===== src/rtl/vp_block_receiver.sv =====
// vp_block_receiver
//
// Per-core Wishbone slave behind the memory controller. It packs the 32-bit
// beat stream of a block copy into one 64-bit code-memory word (2 beats) or
// one 96-bit data-memory word (3 beats). It then issues a single-cycle write
// into the core's instruction or data memory.
//
// The first beat of a block sets the block type (TAG_I) and the word address
// (ADR_I). The first beat lands in the most significant lane, and later beats
// fill the lower lanes in order. Each accepted beat is acknowledged for exactly
// one cycle. Because a new beat is only taken while ACK_O is low, a strobe
// that stays high across the acknowledge is counted once.
//
// Optional build macro:
//   VPRX_BOUNDS_CHECK_EN - when defined, a block whose latched address is at or
//                          beyond CODE_DEPTH / DATA_DEPTH is still fully
//                          acknowledged, but its write is suppressed and
//                          oError is set. When undefined, addresses simply
//                          wrap to the memory address width.
//
// Ports:
//   Clock, Reset        system clock, synchronous active-high reset
//   DAT_I, ADR_I        beat data and destination word address (low bits used)
//   STB_I, WE_I         beat strobe, this-core select
//   TAG_I               block type (instruction / data; other values ignored)
//   CYC_I, MST_I        bus cycle active, master owns the bus
//   ACK_O               beat acknowledge (one cycle after acceptance)
//   oCodeWrite*         code-memory write strobe / address / 64-bit data
//   oDataWrite*         data-memory write strobe / address / 96-bit data
//   oBusy               a block is being assembled or committed
//   oError              sticky: abort (or out-of-range block); cleared by Reset
module vp_block_receiver #(
  parameter int CODE_ADDR_W = 16,
  parameter int DATA_ADDR_W = 14,
  parameter int CODE_DEPTH  = 65536,
  parameter int DATA_DEPTH  = 16384,
  localparam int WB_WIDTH = 32,
  localparam logic [1:0] TAG_INSTRUCTION_ADDRESS_TYPE = 2'd1,
  localparam logic [1:0] TAG_DATA_ADDRESS_TYPE        = 2'd2
) (
  input  logic                   Clock,
  input  logic                   Reset,
  input  logic [WB_WIDTH-1:0]    DAT_I,
  input  logic [WB_WIDTH-1:0]    ADR_I,
  input  logic                   STB_I,
  input  logic                   WE_I,
  input  logic [1:0]             TAG_I,
  input  logic                   CYC_I,
  input  logic                   MST_I,
  output logic                   ACK_O,
  output logic                   oCodeWriteEnable,
  output logic [CODE_ADDR_W-1:0] oCodeWriteAddress,
  output logic [63:0]            oCodeWriteData,
  output logic                   oDataWriteEnable,
  output logic [DATA_ADDR_W-1:0] oDataWriteAddress,
  output logic [95:0]            oDataWriteData,
  output logic                   oBusy,
  output logic                   oError
);

  localparam int ADDR_KEEP = (CODE_ADDR_W > DATA_ADDR_W) ? CODE_ADDR_W : DATA_ADDR_W;

  typedef enum logic [1:0] {
    IDLE    = 2'd0,
    COLLECT = 2'd1,
    COMMIT  = 2'd2
  } stateT;

  stateT                  state;
  stateT                  nextState;
  logic                   blkIsCode;
  logic [ADDR_KEEP-1:0]   blkAddr;
  logic [1:0]             beatCnt;
  logic [63:0]            beatBuf;
  logic                   tagValid;
  logic                   accept;
  logic                   finalBeat;
  logic                   commitOk;
  logic [CODE_ADDR_W-1:0] codeAddr;
  logic [DATA_ADDR_W-1:0] dataAddr;
  logic                   unusedAdrHi;

  // Address bits above both memory widths are never needed.
  assign unusedAdrHi = ^ADR_I[WB_WIDTH-1:ADDR_KEEP];

  assign tagValid = (TAG_I == TAG_INSTRUCTION_ADDRESS_TYPE) ||
                    (TAG_I == TAG_DATA_ADDRESS_TYPE);

  // ~ACK_O forces a one-cycle gap after every acknowledged beat, so a strobe
  // held high across the acknowledge is not taken twice.
  assign accept = CYC_I & MST_I & STB_I & WE_I & ~ACK_O & tagValid;

  // The last beat arrives with the count one short of the target
  // (2 beats for code, 3 beats for data).
  assign finalBeat = accept && (state == COLLECT) &&
                     (beatCnt == (blkIsCode ? 2'd1 : 2'd2));

  assign codeAddr = blkAddr[CODE_ADDR_W-1:0];
  assign dataAddr = blkAddr[DATA_ADDR_W-1:0];

`ifdef VPRX_BOUNDS_CHECK_EN
  logic codeInRange;
  logic dataInRange;

  assign codeInRange = (64'(codeAddr) < 64'(CODE_DEPTH));
  assign dataInRange = (64'(dataAddr) < 64'(DATA_DEPTH));
  assign commitOk    = blkIsCode ? codeInRange : dataInRange;
`else
  logic unusedDepths;

  // The depths only matter when bounds checking is built in.
  assign unusedDepths = ^{CODE_DEPTH, DATA_DEPTH};
  assign commitOk     = 1'b1;
`endif

  always_ff @(posedge Clock) begin
    if (Reset) begin
      state <= IDLE;
    end else begin
      state <= nextState;
    end
  end

  always_comb begin
    nextState        = state;
    oBusy            = (state != IDLE);
    oCodeWriteEnable = 1'b0;
    oDataWriteEnable = 1'b0;
    case (state)
      IDLE: begin
        if (accept) begin
          nextState = COLLECT;
        end
      end
      COLLECT: begin
        // Losing the bus cycle mid-block drops the partial word.
        if (!CYC_I) begin
          nextState = IDLE;
        end else if (finalBeat) begin
          nextState = COMMIT;
        end
      end
      COMMIT: begin
        nextState        = IDLE;
        oCodeWriteEnable = blkIsCode & commitOk;
        oDataWriteEnable = ~blkIsCode & commitOk;
      end
      default: begin
        nextState = IDLE;
      end
    endcase
  end

  // Block context, acknowledge, error flag and the registered write ports.
  // The write address and data load on the final beat, so they are valid in
  // the commit cycle. They then hold until the next committed block.
  always_ff @(posedge Clock) begin
    if (Reset) begin
      ACK_O             <= 1'b0;
      blkIsCode         <= 1'b0;
      blkAddr           <= '0;
      beatCnt           <= 2'd0;
      oError            <= 1'b0;
      oCodeWriteAddress <= '0;
      oCodeWriteData    <= '0;
      oDataWriteAddress <= '0;
      oDataWriteData    <= '0;
    end else begin
      ACK_O <= accept;

      if ((state == IDLE) && accept) begin
        blkIsCode <= (TAG_I == TAG_INSTRUCTION_ADDRESS_TYPE);
        blkAddr   <= ADR_I[ADDR_KEEP-1:0];
        beatCnt   <= 2'd1;
      end else if ((state == COLLECT) && accept) begin
        beatCnt <= beatCnt + 2'd1;
      end

      if ((state == COLLECT) && !CYC_I) begin
        oError <= 1'b1;
      end else if ((state == COMMIT) && !commitOk) begin
        oError <= 1'b1;
      end

      if (finalBeat && commitOk) begin
        if (blkIsCode) begin
          oCodeWriteAddress <= codeAddr;
          oCodeWriteData    <= {beatBuf[31:0], DAT_I};
        end else begin
          oDataWriteAddress <= dataAddr;
          oDataWriteData    <= {beatBuf, DAT_I};
        end
      end
    end
  end

  // Beat shift buffer: earlier beats move toward the top lane as later beats
  // arrive. The final beat is merged directly into the write data above.
  always_ff @(posedge Clock) begin
    if (accept) begin
      beatBuf <= {beatBuf[31:0], DAT_I};
    end
  end

endmodule


===== config.mk =====
export PLATFORM = asap7
export DESIGN_NAME = vp_block_receiver
export DESIGN_NICKNAME = d
export VERILOG_FILES = /design/src/rtl/vp_block_receiver.sv
export SDC_FILE = /design/constraint.sdc
export NUM_CORES = 1
export LEC_CHECK = 0
export ABC_CLOCK_PERIOD_IN_PS = 1030
export BUFFER_PORTS_ARGS = -buffer_cell BUFx2_ASAP7_75t_R
export CAP_MARGIN = 25
export CORE_ASPECT_RATIO = 1.2
export CORE_MARGIN = 2
export CORE_UTILIZATION = 60
export CORNER = WC
export CTS_CLUSTER_DIAMETER = 5
export CTS_CLUSTER_SIZE = 12
export DETAILED_ROUTE_END_ITERATION = 10
export PLACE_DENSITY = 0.89
export SLEW_MARGIN = 20
export SYNTH_ARGS = -nofsm -noshare
export SYNTH_HDL_FRONTEND = slang
export SYNTH_SLANG_ARGS = --single-unit

===== constraint.sdc =====
# times in ps, capacitances in fF
create_clock -name Clock -period 1030 [get_ports Clock]
set_input_delay 257.5 -clock Clock [delete_from_list [all_inputs] [get_ports Clock]]
set_output_delay 257.5 -clock Clock [all_outputs]
set_load 1 [all_outputs]

# --- Yosys cells after proc, flatten, opt, wreduce, memory -nomap -nowiden ---
# Cells that the tools add are included.
word_totals:
  input_bits: 72
  register_bits: 277
  out_inout_bits: 195
  wordCells: 50
op_classes:
  n_reduce_logical: 13
  muxes: 10
  bitwise_logic: 7
  n_eq_ne: 7
  addsub: 1
ops:
  columns: ["cell", "count"]
  rows:
  - ["$mux 2", 4]
  - ["$reduce_and 2->1", 3]
  - ["$and 1x1->1", 5]
  - ["$mux 1", 5]
  - ["$eq 2x1->1 const B", 2]
  - ["$eq 2x2->1 const B", 2]
  - ["$logic_and 1x1->1", 4]
  - ["$pmux 2 s2", 1]
  - ["$reduce_bool 2->1", 2]
  - ["$ne 3x3->1 const B", 1]
  - ["$add 2x1->2 const B", 1]
  - ["$eq 2x2->1", 1]
  - ["$logic_not 2->1", 1]
  - ["$ne 2x2->1 const B", 1]
  - ["$not 1->1", 2]
  - ["$reduce_or 2->1", 1]
  - ["$logic_not 1->1", 1]
  - ["$logic_or 1x1->1", 1]

# --- Logic depth before layout (Yosys ltp) ---
# Gate-level depths: netlist of the first run.
logic_depth:
  depth_word: 10
  mapped_depth: 7
  mapped_depth_nobuf: 4

# --- Least setup slack after synthesis of the first run ---
# OpenSTA, ideal clock, no wires.
synth_timing:
  path_kind: "input -> register"
  from: "input STB_I"
  to: "register oDataWriteData[32]"
  cell_stages: 7
  arrival_ps: 579.5
  required_time_ps: 1002.4
  n_path_buf: 3
  slack_ps: 423.0
  setup_time_ps: 27.6
  cell_sequence: "AND5x2 AND4x2 BUFx3 BUFx3 AO21x1 OA211x2 BUFx2"
synth_between:
  elab_chain_cells: 7
synth_lines:
  columns: ["element", "line", "text"]
  rows:
  - ["from (decl)", "45", "input logic STB_I,"]
  - ["$and 1x1->1 (4 in series)", "91", "assign accept = CYC_I & MST_I & STB_I & WE_I & ~ACK_O & tagValid;"]
  - ["$logic_and 1x1->1 (2 in series)", "95", "assign finalBeat = accept && (state == COLLECT) &&"]
  - ["$reduce_and 2->1 (no line)", null, null]
  - ["to (signal assigned)", "191", "oDataWriteData <= {beatBuf, DAT_I};"]
  - ["to (decl)", "56", "output logic [95:0] oDataWriteData,"]
# No other way between the ends.
# A chain may end at the register's enable or synchronous reset.

# --- Worst setup path in the final report of the first run ---
layout_timing:
  from: "input CYC_I"
  to: "register beatBuf[51]"
layout_between:
  elab_chain_cells: 5
layout_lines:
  columns: ["element", "line", "text"]
  rows:
  - ["from (decl)", "48", "input logic CYC_I,"]
  - ["$and 1x1->1 (5 in series)", "91", null]
  - ["to (signal assigned)", "201", "beatBuf <= {beatBuf[31:0], DAT_I};"]
  - ["to (decl)", "74", "logic [63:0] beatBuf;"]
# No other way between the ends.

==> results of run 1 <==
registers in the layout (all words and copies together) (netlist names):
signal / flops
ACK_O: 1
beatBuf: 64
beatCnt: 2
blkAddr: 16
blkIsCode: 1
oCodeWriteAddress: 16
oCodeWriteData: 64
oDataWriteAddress: 14
oDataWriteData: 96
oError: 1
state: 2
cell type report:
class                           count  area [sq um]
Fill cell                        1383           101
Sequential cell                   277          80.8
Multi-Input combinational cell    569          57.0
Timing Repair Buffer              275          21.8
Inverter                          280          12.3
Clock buffer                       41          6.56
Tap cell                          136          3.97
Clock inverter                      4         0.627
synthesized netlist by cell type:
cell,count
AND4x2,1
OR2x2,1
OA211x2,207
AND5x2,1
AO21x1,223
BUFx3,38
AND3x1,38
BUFx6f,1
BUFx4f,1
OAI21x1,1
AO32x1,1
NAND2x1,51
AOI21x1,2
DFFHQNx1,277
OR3x1,1
AND4x1,1
AND5x1,1
BUFx2,272
OA21x2,34
XOR2x2,1
AOI211x1,1
AND2x2,2
INVx1,280
NAND3x1,1
OR5x1,1
worst max-delay path by stage:
stage	start	endpoint	slack, ps	cells past startpoint
finish	CYC_I	beatBuf[51]	398	6
global route	state[1]	oCodeWriteEnable	383	3
CTS	state[1]	oCodeWriteEnable	400	3
detailed placement	STB_I	beatBuf[53]	254	6
global placement	STB_I	oDataWriteData[75]	233	6
floorplan	STB_I	oDataWriteData[32]	423	7
per-layer routing:
| metal | up-vias | share of wire |
|---|---|---|
| M1 | 4455 | - |
| M2 | 6078 | 0.34 |
| M3 | 928 | 0.46 |
| M4 | 203 | 0.14 |
| M5 | 0 | 0.055 |
| M6 | 0 | 0 |
| M7 | - | 0 |
critical path, delay by kind of cell:
family | cells | cell delay, ps
AOI/OAI and AO/OA | 1 | 55
buffers and inverters | 3 | 237
and+or+nand+nor | 2 | 181
power by group:
part	internal, mW	leakage [nW]	switching [mW]	total, mW
registers	0.278	725	0.00711	0.286
logic	0.0184	1820	0.0212	0.0414
clock network	0.0968	130	0.0836	0.181
total	0.393	2670	0.112	0.508
cell families after synthesis:
logic type / Yosys count / synth area share
flip-flops: 277 / 0.466
XOR/XNOR: 1 / 0.000925
AND/OR/NAND/NOR: 99 / 0.0521
buffers and inverters: 592 / 0.206
AO/OA/AOI/OAI: 469 / 0.275
per-stage QoR:
| stage | total power, mW | hold slack [ps] | util | std cells | setup WS (ps) |
|---|---|---|---|---|---|
| after global placement | 0.334 | 78.9 | 0.613 | 1527 | 233 |
| after CTS | 0.508 | 82.1 | 0.639 | 1574 | 400 |
| after floorplan | 0.328 | 75.1 | - | 1438 | 423 |
| after detailed placement | 0.335 | 80.3 | 0.614 | 1529 | 254 |
| final | 0.508 | 81.8 | 0.645 | 1582 | 398 |
| after global routing | 0.521 | 84.8 | 0.645 | 1582 | 383 |
==> flow_summary.yaml, run 1 <==
timing:
  grt_setup_unrepaired: "false"
  slew_viol_final: 0
  fin_tns_setup_ps: 0
  period_needed_ps: 632
  fin_crit_sh: 0.614
  setup_violations: 0
  fin_skew_ps: 12.6
  hold_violations: 0
  max_slew.worst_pin.slew_ps: 279
  fmax_mhz: 1580
  maxSlewHeadroom: 0.127
detailed_routing:
  drt-m2-wl_mm: 1.28
  totalWireLength_mm: 3.71
  ant_nets: 0
  dr_wl_m3_mm: 1.70
  drc: 0
  via_count: 11664
  wl_per_cell_um: 2.34
  wl_m4_um: 524
  drt_iter0_drc: 371
  drtPass1Iterations: 4
  vias_per_cell: 7.37
final_layout:
  final_cell_area_sq_um: 183
  layout_common_cells: "INVx1 (279), DFFHQNx1 (277), BUFx2 (260)"
  diodes: 0
  syn_to_final_growth_pct: 5.51
  final_nets: 1505
  mostFrequentLayoutCell: "INVx1"
  final_layout_size_suffix_gt1_frac: 0.393
setup_path:
  criticalPathCategory: "input pin to flip-flop"
  ff2ff_setup_slack_ps: 444
  worstSetupStartpointType: "input pin"
  r2r_end: "beatBuf[51]"
  path_cells: "BUFx2, AND5x2, BUFx2, AND2x2, BUFx3, OA21x2"
  cp_slowest_cell: "AND2x2"
  end_kind: "flip-flop"
  path_common_cell: "BUFx2"
  r2r-start: "ACK_O"
  worstPathMaxFanout: 36
  cp.required_ps: 1148
  critPathArrivalTime_ps: 751
  max_stage_delay_ps: 125
  worst-r2r-cell-count: 5
pwr:
  cellPowerDensity_nw_per_um2: 2780
  p_leak_nw: 2670
  peakVddDrop_v: 0.00132
clock_network:
  h-tree-depth: 1
  cts_max_path_buffers: 3
  cts.sinks: 277
  cts_hold_buffers: 0
  post_cts_resized: 0
  cts_tree: "done"
  cts_inserted_buffers: 30
  clockRootBuffer: "BUFx4"
  clock_latency_ps: 147
  post-cts-setup-buffers: 0
  clk_pin_slew_ps: 25
floorplan:
  dieWidth_um: 19.5
  die_area_sq_um: 442
  die_h_um: 22.6
  initial_core_util: 0.612
  core.rowCount: 68
  core_area_sq_um: 284
  io_pins: 267
job:
  cap_violations: 0
synth:
  synth.distinct_cells: 25
  synth-seq-cells: 277
  ys_seq_area_frac: 0.466
  synth_area_leaders: "DFFHQNx1 (47%), OA211x2 (14%), BUFx2 (11%)"
  netlist_area_sq_um: 173
  synth_top_area_frac: 0.466
  syn_nets: 1510
  synth_top_area_cell: "DFFHQNx1"
  synth_area_per_cell_sq_um: 0.121
  netlist_instances: 1438
  synth_warnings: 1
grt:
  busiest_layer: "M2"
  use_m2: 0.209
  grt_max_degree: 113
  grt_pass1_vias: 10452
  grt_usage: 0.0965
  grtUsagem4: 0.0429
  gr-total-overflow: 0
  m3_usage: 0.188
  grt_pass1_wl_mm: 5.64
hold_path:
  whs_endpoint: "oError"
  worstHoldPathType: "flip-flop to flip-flop"
  hp-start: "oError"
  hold_depth: 1
placement:
  hpwl_mm: 2.54
  placed_cell_area_sq_um: 174
  gp_congestion: 0.575
  port_buffers: 250
run_status:
  run_status: "finished clean"
(Power assumes the default switching activity.)
==> inputs of run 2 (changes only) <==
ABC_CLOCK_PERIOD_IN_PS = 540   (was 1030)
CORE_UTILIZATION = 51   (was 60)
PLACE_DENSITY = 0.81   (was 0.89)
clock period = 540 ps   (was 1030 ps; I/O delays follow)
==> flow_summary.yaml, run 2 (synthesis gave the netlist of run 1 again) <==
hold_path:
  worstHoldPathType: "input pin to flip-flop"
  hold_depth: 3
placement:
  gp_congestion: 0.562
  hpwl_mm: 2.73
  dp.cells: 1561
  port_buffers: 250
  place_ws_ps: 31.0
floorplan:
  dieWidth_um: 20.8
  core.rowCount: 74
  die_h_um: 24.2
  initial_core_util: 0.518
  core_area_sq_um: 334
  io_pins: 267
  die_area_sq_um: 504
grt:
  busiest_layer: "M2"
  grtUsagem4: 0.0367
  gr-total-overflow: 0
  grt_usage: 0.0885
  m3_usage: 0.175
  grt_max_degree: 71
  use_m2: 0.191
  grt_pass1_vias: 10559
  grt_pass1_wl_mm: 5.79
final_layout:
  final_util: 0.552
  mostFrequentLayoutCell: "INVx1"
  final_nets: 1518
  regArea_sq_um: 80.8
  finalNonFillerCells: 1609
  top_register: "oDataWriteData"
  syn_to_final_growth_pct: 6.41
  largest_reg_flops: 96
  diodes: 0
  reg.largest.list: "oDataWriteData (96), beatBuf (64), oCodeWriteData (64)"
  multi_input_area_sq_um: 57.0
  fillCellCount: 1753
  final_layout_size_suffix_gt1_frac: 0.399
  layout_common_cells: "INVx1 (279), DFFHQNx1 (277), BUFx2 (266)"
setup_path:
  critPathArrivalTime_ps: 372
  cp.required_ps: 405
  max_stage_delay_ps: 99
  cp_slowest_cell: "DFFHQNx1"
  worstPathMaxFanout: 5
  worst-r2r-cell-count: 5
  path_cells: "INVx1, AND3x1, BUFx2"
  criticalPathCategory: "flip-flop to primary output"
  end_kind: "primary output"
  worstSetupStartpointType: "flip-flop"
timing:
  setup_violations: 0
  fin_ws_ps: 32.7
  slew_viol_final: 0
  grt_setup_unrepaired: "false"
  fin_tns_setup_ps: 0
  fin_skew_ps: 14.1
  hold_violations: 0
  max_slew.worst_pin.slew_ps: 206
  fmax_mhz: 1970
  fin_crit_sh: 0.939
  period_needed_ps: 507
  maxSlewHeadroom: 0.357
detailed_routing:
  wl_m4_um: 516
  wl_per_cell_um: 2.40
  drt_iter0_drc: 360
  dr_wl_m3_mm: 1.77
  drtPass1Iterations: 4
  totalWireLength_mm: 3.86
  via_count: 11786
  drt-m2-wl_mm: 1.36
  ant_nets: 0
  drc: 0
  vias_per_cell: 7.33
clock_network:
  cts_tree: "done"
  cts_inserted_buffers: 30
  cts.sinks: 277
  clk_pin_slew_ps: 26
  clock_latency_ps: 151
  h-tree-depth: 1
  cts_max_path_buffers: 3
  post-cts-setup-buffers: 0
  clockRootBuffer: "BUFx4"
job:
  cap_violations: 0
run_status:
  run_status: "finished clean"
pwr:
  p_leak_nw: 2700
  peakVddDrop_v: 0.00176
  cellPowerDensity_nw_per_um2: 5280
  power_uw: 975
[run 2: repair_timing]
action	in CTS	in global routing
endpoints found under the hold margin	0	1
hold buffers	0	1
endpoints found under the setup margin	0	0
resized for setup	0	0
[run 2: worst paths after layout]
path / startpoint / end / slack [ps]
worst max register to register: ACK_O / oDataWriteData[79] / 97
worst max-delay path: state[1] / oDataWriteEnable / 33
worst min register to register: oError / oError / 80
worst min-delay path: CYC_I / oError / 26
[run 2: per-stage QoR]
step                      hold slack (ps)  instance area, sq um
after detailed placement             79.1                   177
after floorplan                      75.1                   173
after global placement               78.8                   177
final                                26.4                   185
after global routing                 16.2                   185
after CTS                            4.25                   184
[run 2: power breakdown]
| part | internal, mW | switching, mW |
|---|---|---|
| Combinational | 0.0354 | 0.0409 |
| Clock | 0.189 | 0.162 |
| Sequential | 0.530 | 0.0140 |
[run 2: worst max-delay path, delay by kind of cell, from the launching register on]
kind,cells,cell delay (ps)
buffers and inverters,2,77
flip-flops,1,99
AND/OR/NAND/NOR,1,45
[run 2: cell type report]
cell class / count / area share
well taps: 148 / 0.0234
clock buffers: 44 / 0.0370
inverters: 280 / 0.0666
flip-flops and latches: 277 / 0.438
multi-input cells: 569 / 0.309
clock inverters: 3 / 0.00427
repair buffers: 288 / 0.122
[run 2: metal layers]
layer  up-vias  part of all wire
M1        4483                 -
M2        6195              0.35
M3         894              0.46
M4         214              0.13
M5           0             0.056
M6           0                 0
M7           -                 0
==> inputs of run 3 (changes only) <==
CORE_MARGIN = not set   (was 2)
CORE_UTILIZATION = 40   (was 51)
PLACE_DENSITY = 0.67   (was 0.81)
==> flow_summary.yaml, run 3 (synthesis gave the netlist of run 1 again) <==
run_status:
  run_status: "finished clean"
timing:
  fin_tns_setup_ps: 0
  max_slew.worst_pin.slew_ps: 201
  whs_ps: 41.1
  fin_ws_ps: 56.0
  fin_skew_ps: 11.0
  maxSlewHeadroom: 0.372
  fin_crit_sh: 0.896
  grt_setup_unrepaired: "false"
  setup_violations: 0
  period_needed_ps: 484
  slew_viol_final: 0
  hold_violations: 0
  fmax_mhz: 2070
setup_path:
  criticalPathCategory: "flip-flop to primary output"
  worstSetupStartpointType: "flip-flop"
  r2r-start: "ACK_O"
  ff2ff_setup_slack_ps: 95
  r2r_end: "beatBuf[50]"
  crit_end: "oCodeWriteEnable"
  crit_path_start: "state[1]"
  worst-r2r-cell-count: 5
  worstPathMaxFanout: 5
  end_kind: "primary output"
  cp.required_ps: 405
  critPathArrivalTime_ps: 349
final_layout:
  diodes: 0
  syn_to_final_growth_pct: 11.8
  multi_input_area_sq_um: 57.0
  final_util: 0.451
  finalNonFillerCells: 1648
  layout_common_cells: "INVx1 (279), DFFHQNx1 (277), BUFx2 (264)"
  top_register: "oDataWriteData"
  regArea_sq_um: 80.8
  final_nets: 1525
  final_cell_area_sq_um: 194
  fillCellCount: 2116
  final_layout_size_suffix_gt1_frac: 0.407
  largest_reg_flops: 96
  reg.largest.list: "oDataWriteData (96), beatBuf (64), oCodeWriteData (64)"
  mostFrequentLayoutCell: "INVx1"
placement:
  port_buffers: 250
  hpwl_mm: 2.67
  place_ws_ps: 17.6
  dp.cells: 1582
  gp_congestion: 0.552
  placed_cell_area_sq_um: 177
clock_network:
  cts.sinks: 277
  post-cts-setup-buffers: 0
  post_cts_resized: 0
  cts_max_path_buffers: 3
  clock_latency_ps: 126
  cts_hold_buffers: 0
  cts_tree: "done"
  clk_pin_slew_ps: 16
  h-tree-depth: 2
  clockRootBuffer: "BUFx8"
  cts_inserted_buffers: 37
hold_path:
  worstHoldPathType: "input pin to flip-flop"
detailed_routing:
  via_count: 11677
  vias_per_cell: 7.09
  drt_iter0_drc: 253
  ant_nets: 0
  totalWireLength_mm: 3.92
  wl_per_cell_um: 2.38
  drtPass1Iterations: 4
  drc: 0
floorplan:
  core.rowCount: 84
  core_area_sq_um: 430
  die_area_sq_um: 521
  initial_core_util: 0.403
  dieWidth_um: 21.0
  io_pins: 267
  die_h_um: 24.8
grt:
  grt_usage: 0.0893
  grt_max_degree: 67
  gr-total-overflow: 0
  grt_pass1_vias: 10592
  grt_pass1_wl_mm: 5.90
job:
  cap_violations: 0
pwr:
  p_leak_nw: 2890
  power_mw: 1.30
  cellPowerDensity_nw_per_um2: 6680
  peakVddDrop_v: 0.00183
## run 3: where the power goes
| group | internal, mW | switching [mW] |
|---|---|---|
| Combinational | 0.0353 | 0.0409 |
| Sequential | 0.534 | 0.0142 |
| Clock | 0.440 | 0.228 |
| Total | 1.01 | 0.283 |
## run 3: metal layers
| layer | wire, um | part of all wire | global-route usage | vias to the layer above |
|---|---|---|---|---|
| M5 | 192 | 0.049 | 0.0276 | 0 |
| M3 | 1790 | 0.46 | 0.170 | 741 |
| M1 | - | - | - | 4509 |
| M7 | 0 | 0 | 0 | - |
| M4 | 375 | 0.096 | 0.0287 | 205 |
| M6 | 0 | 0 | 0 | 0 |
| M2 | 1560 | 0.40 | 0.211 | 6222 |
## run 3: cell type report
cell class | instances | area share
Inverter | 280 | 0.0634
Clock inverter | 11 | 0.0116
Multi-Input combinational cell | 569 | 0.294
Clock buffer | 55 | 0.0736
Tap cell | 168 | 0.0253
Timing Repair Buffer | 288 | 0.116
Sequential cell | 277 | 0.417
## run 3: worst max-delay path, stage by stage, from the launching register on
cell and delay, ps:
DFFHQNx1 97, INVx1 46, AND3x1 49, BUFx2 31
## run 3: worst min-delay path by stage
stage	from	endpoint	slack (ps)	cells after the start
after floorplan	oError	oError	75	1
after global placement	oError	oError	79	1
after detailed placement	oError	oError	79	1
after CTS	Reset	oError	35	2
after global routing	Reset	oError	36	2
final	Reset	oError	41	2
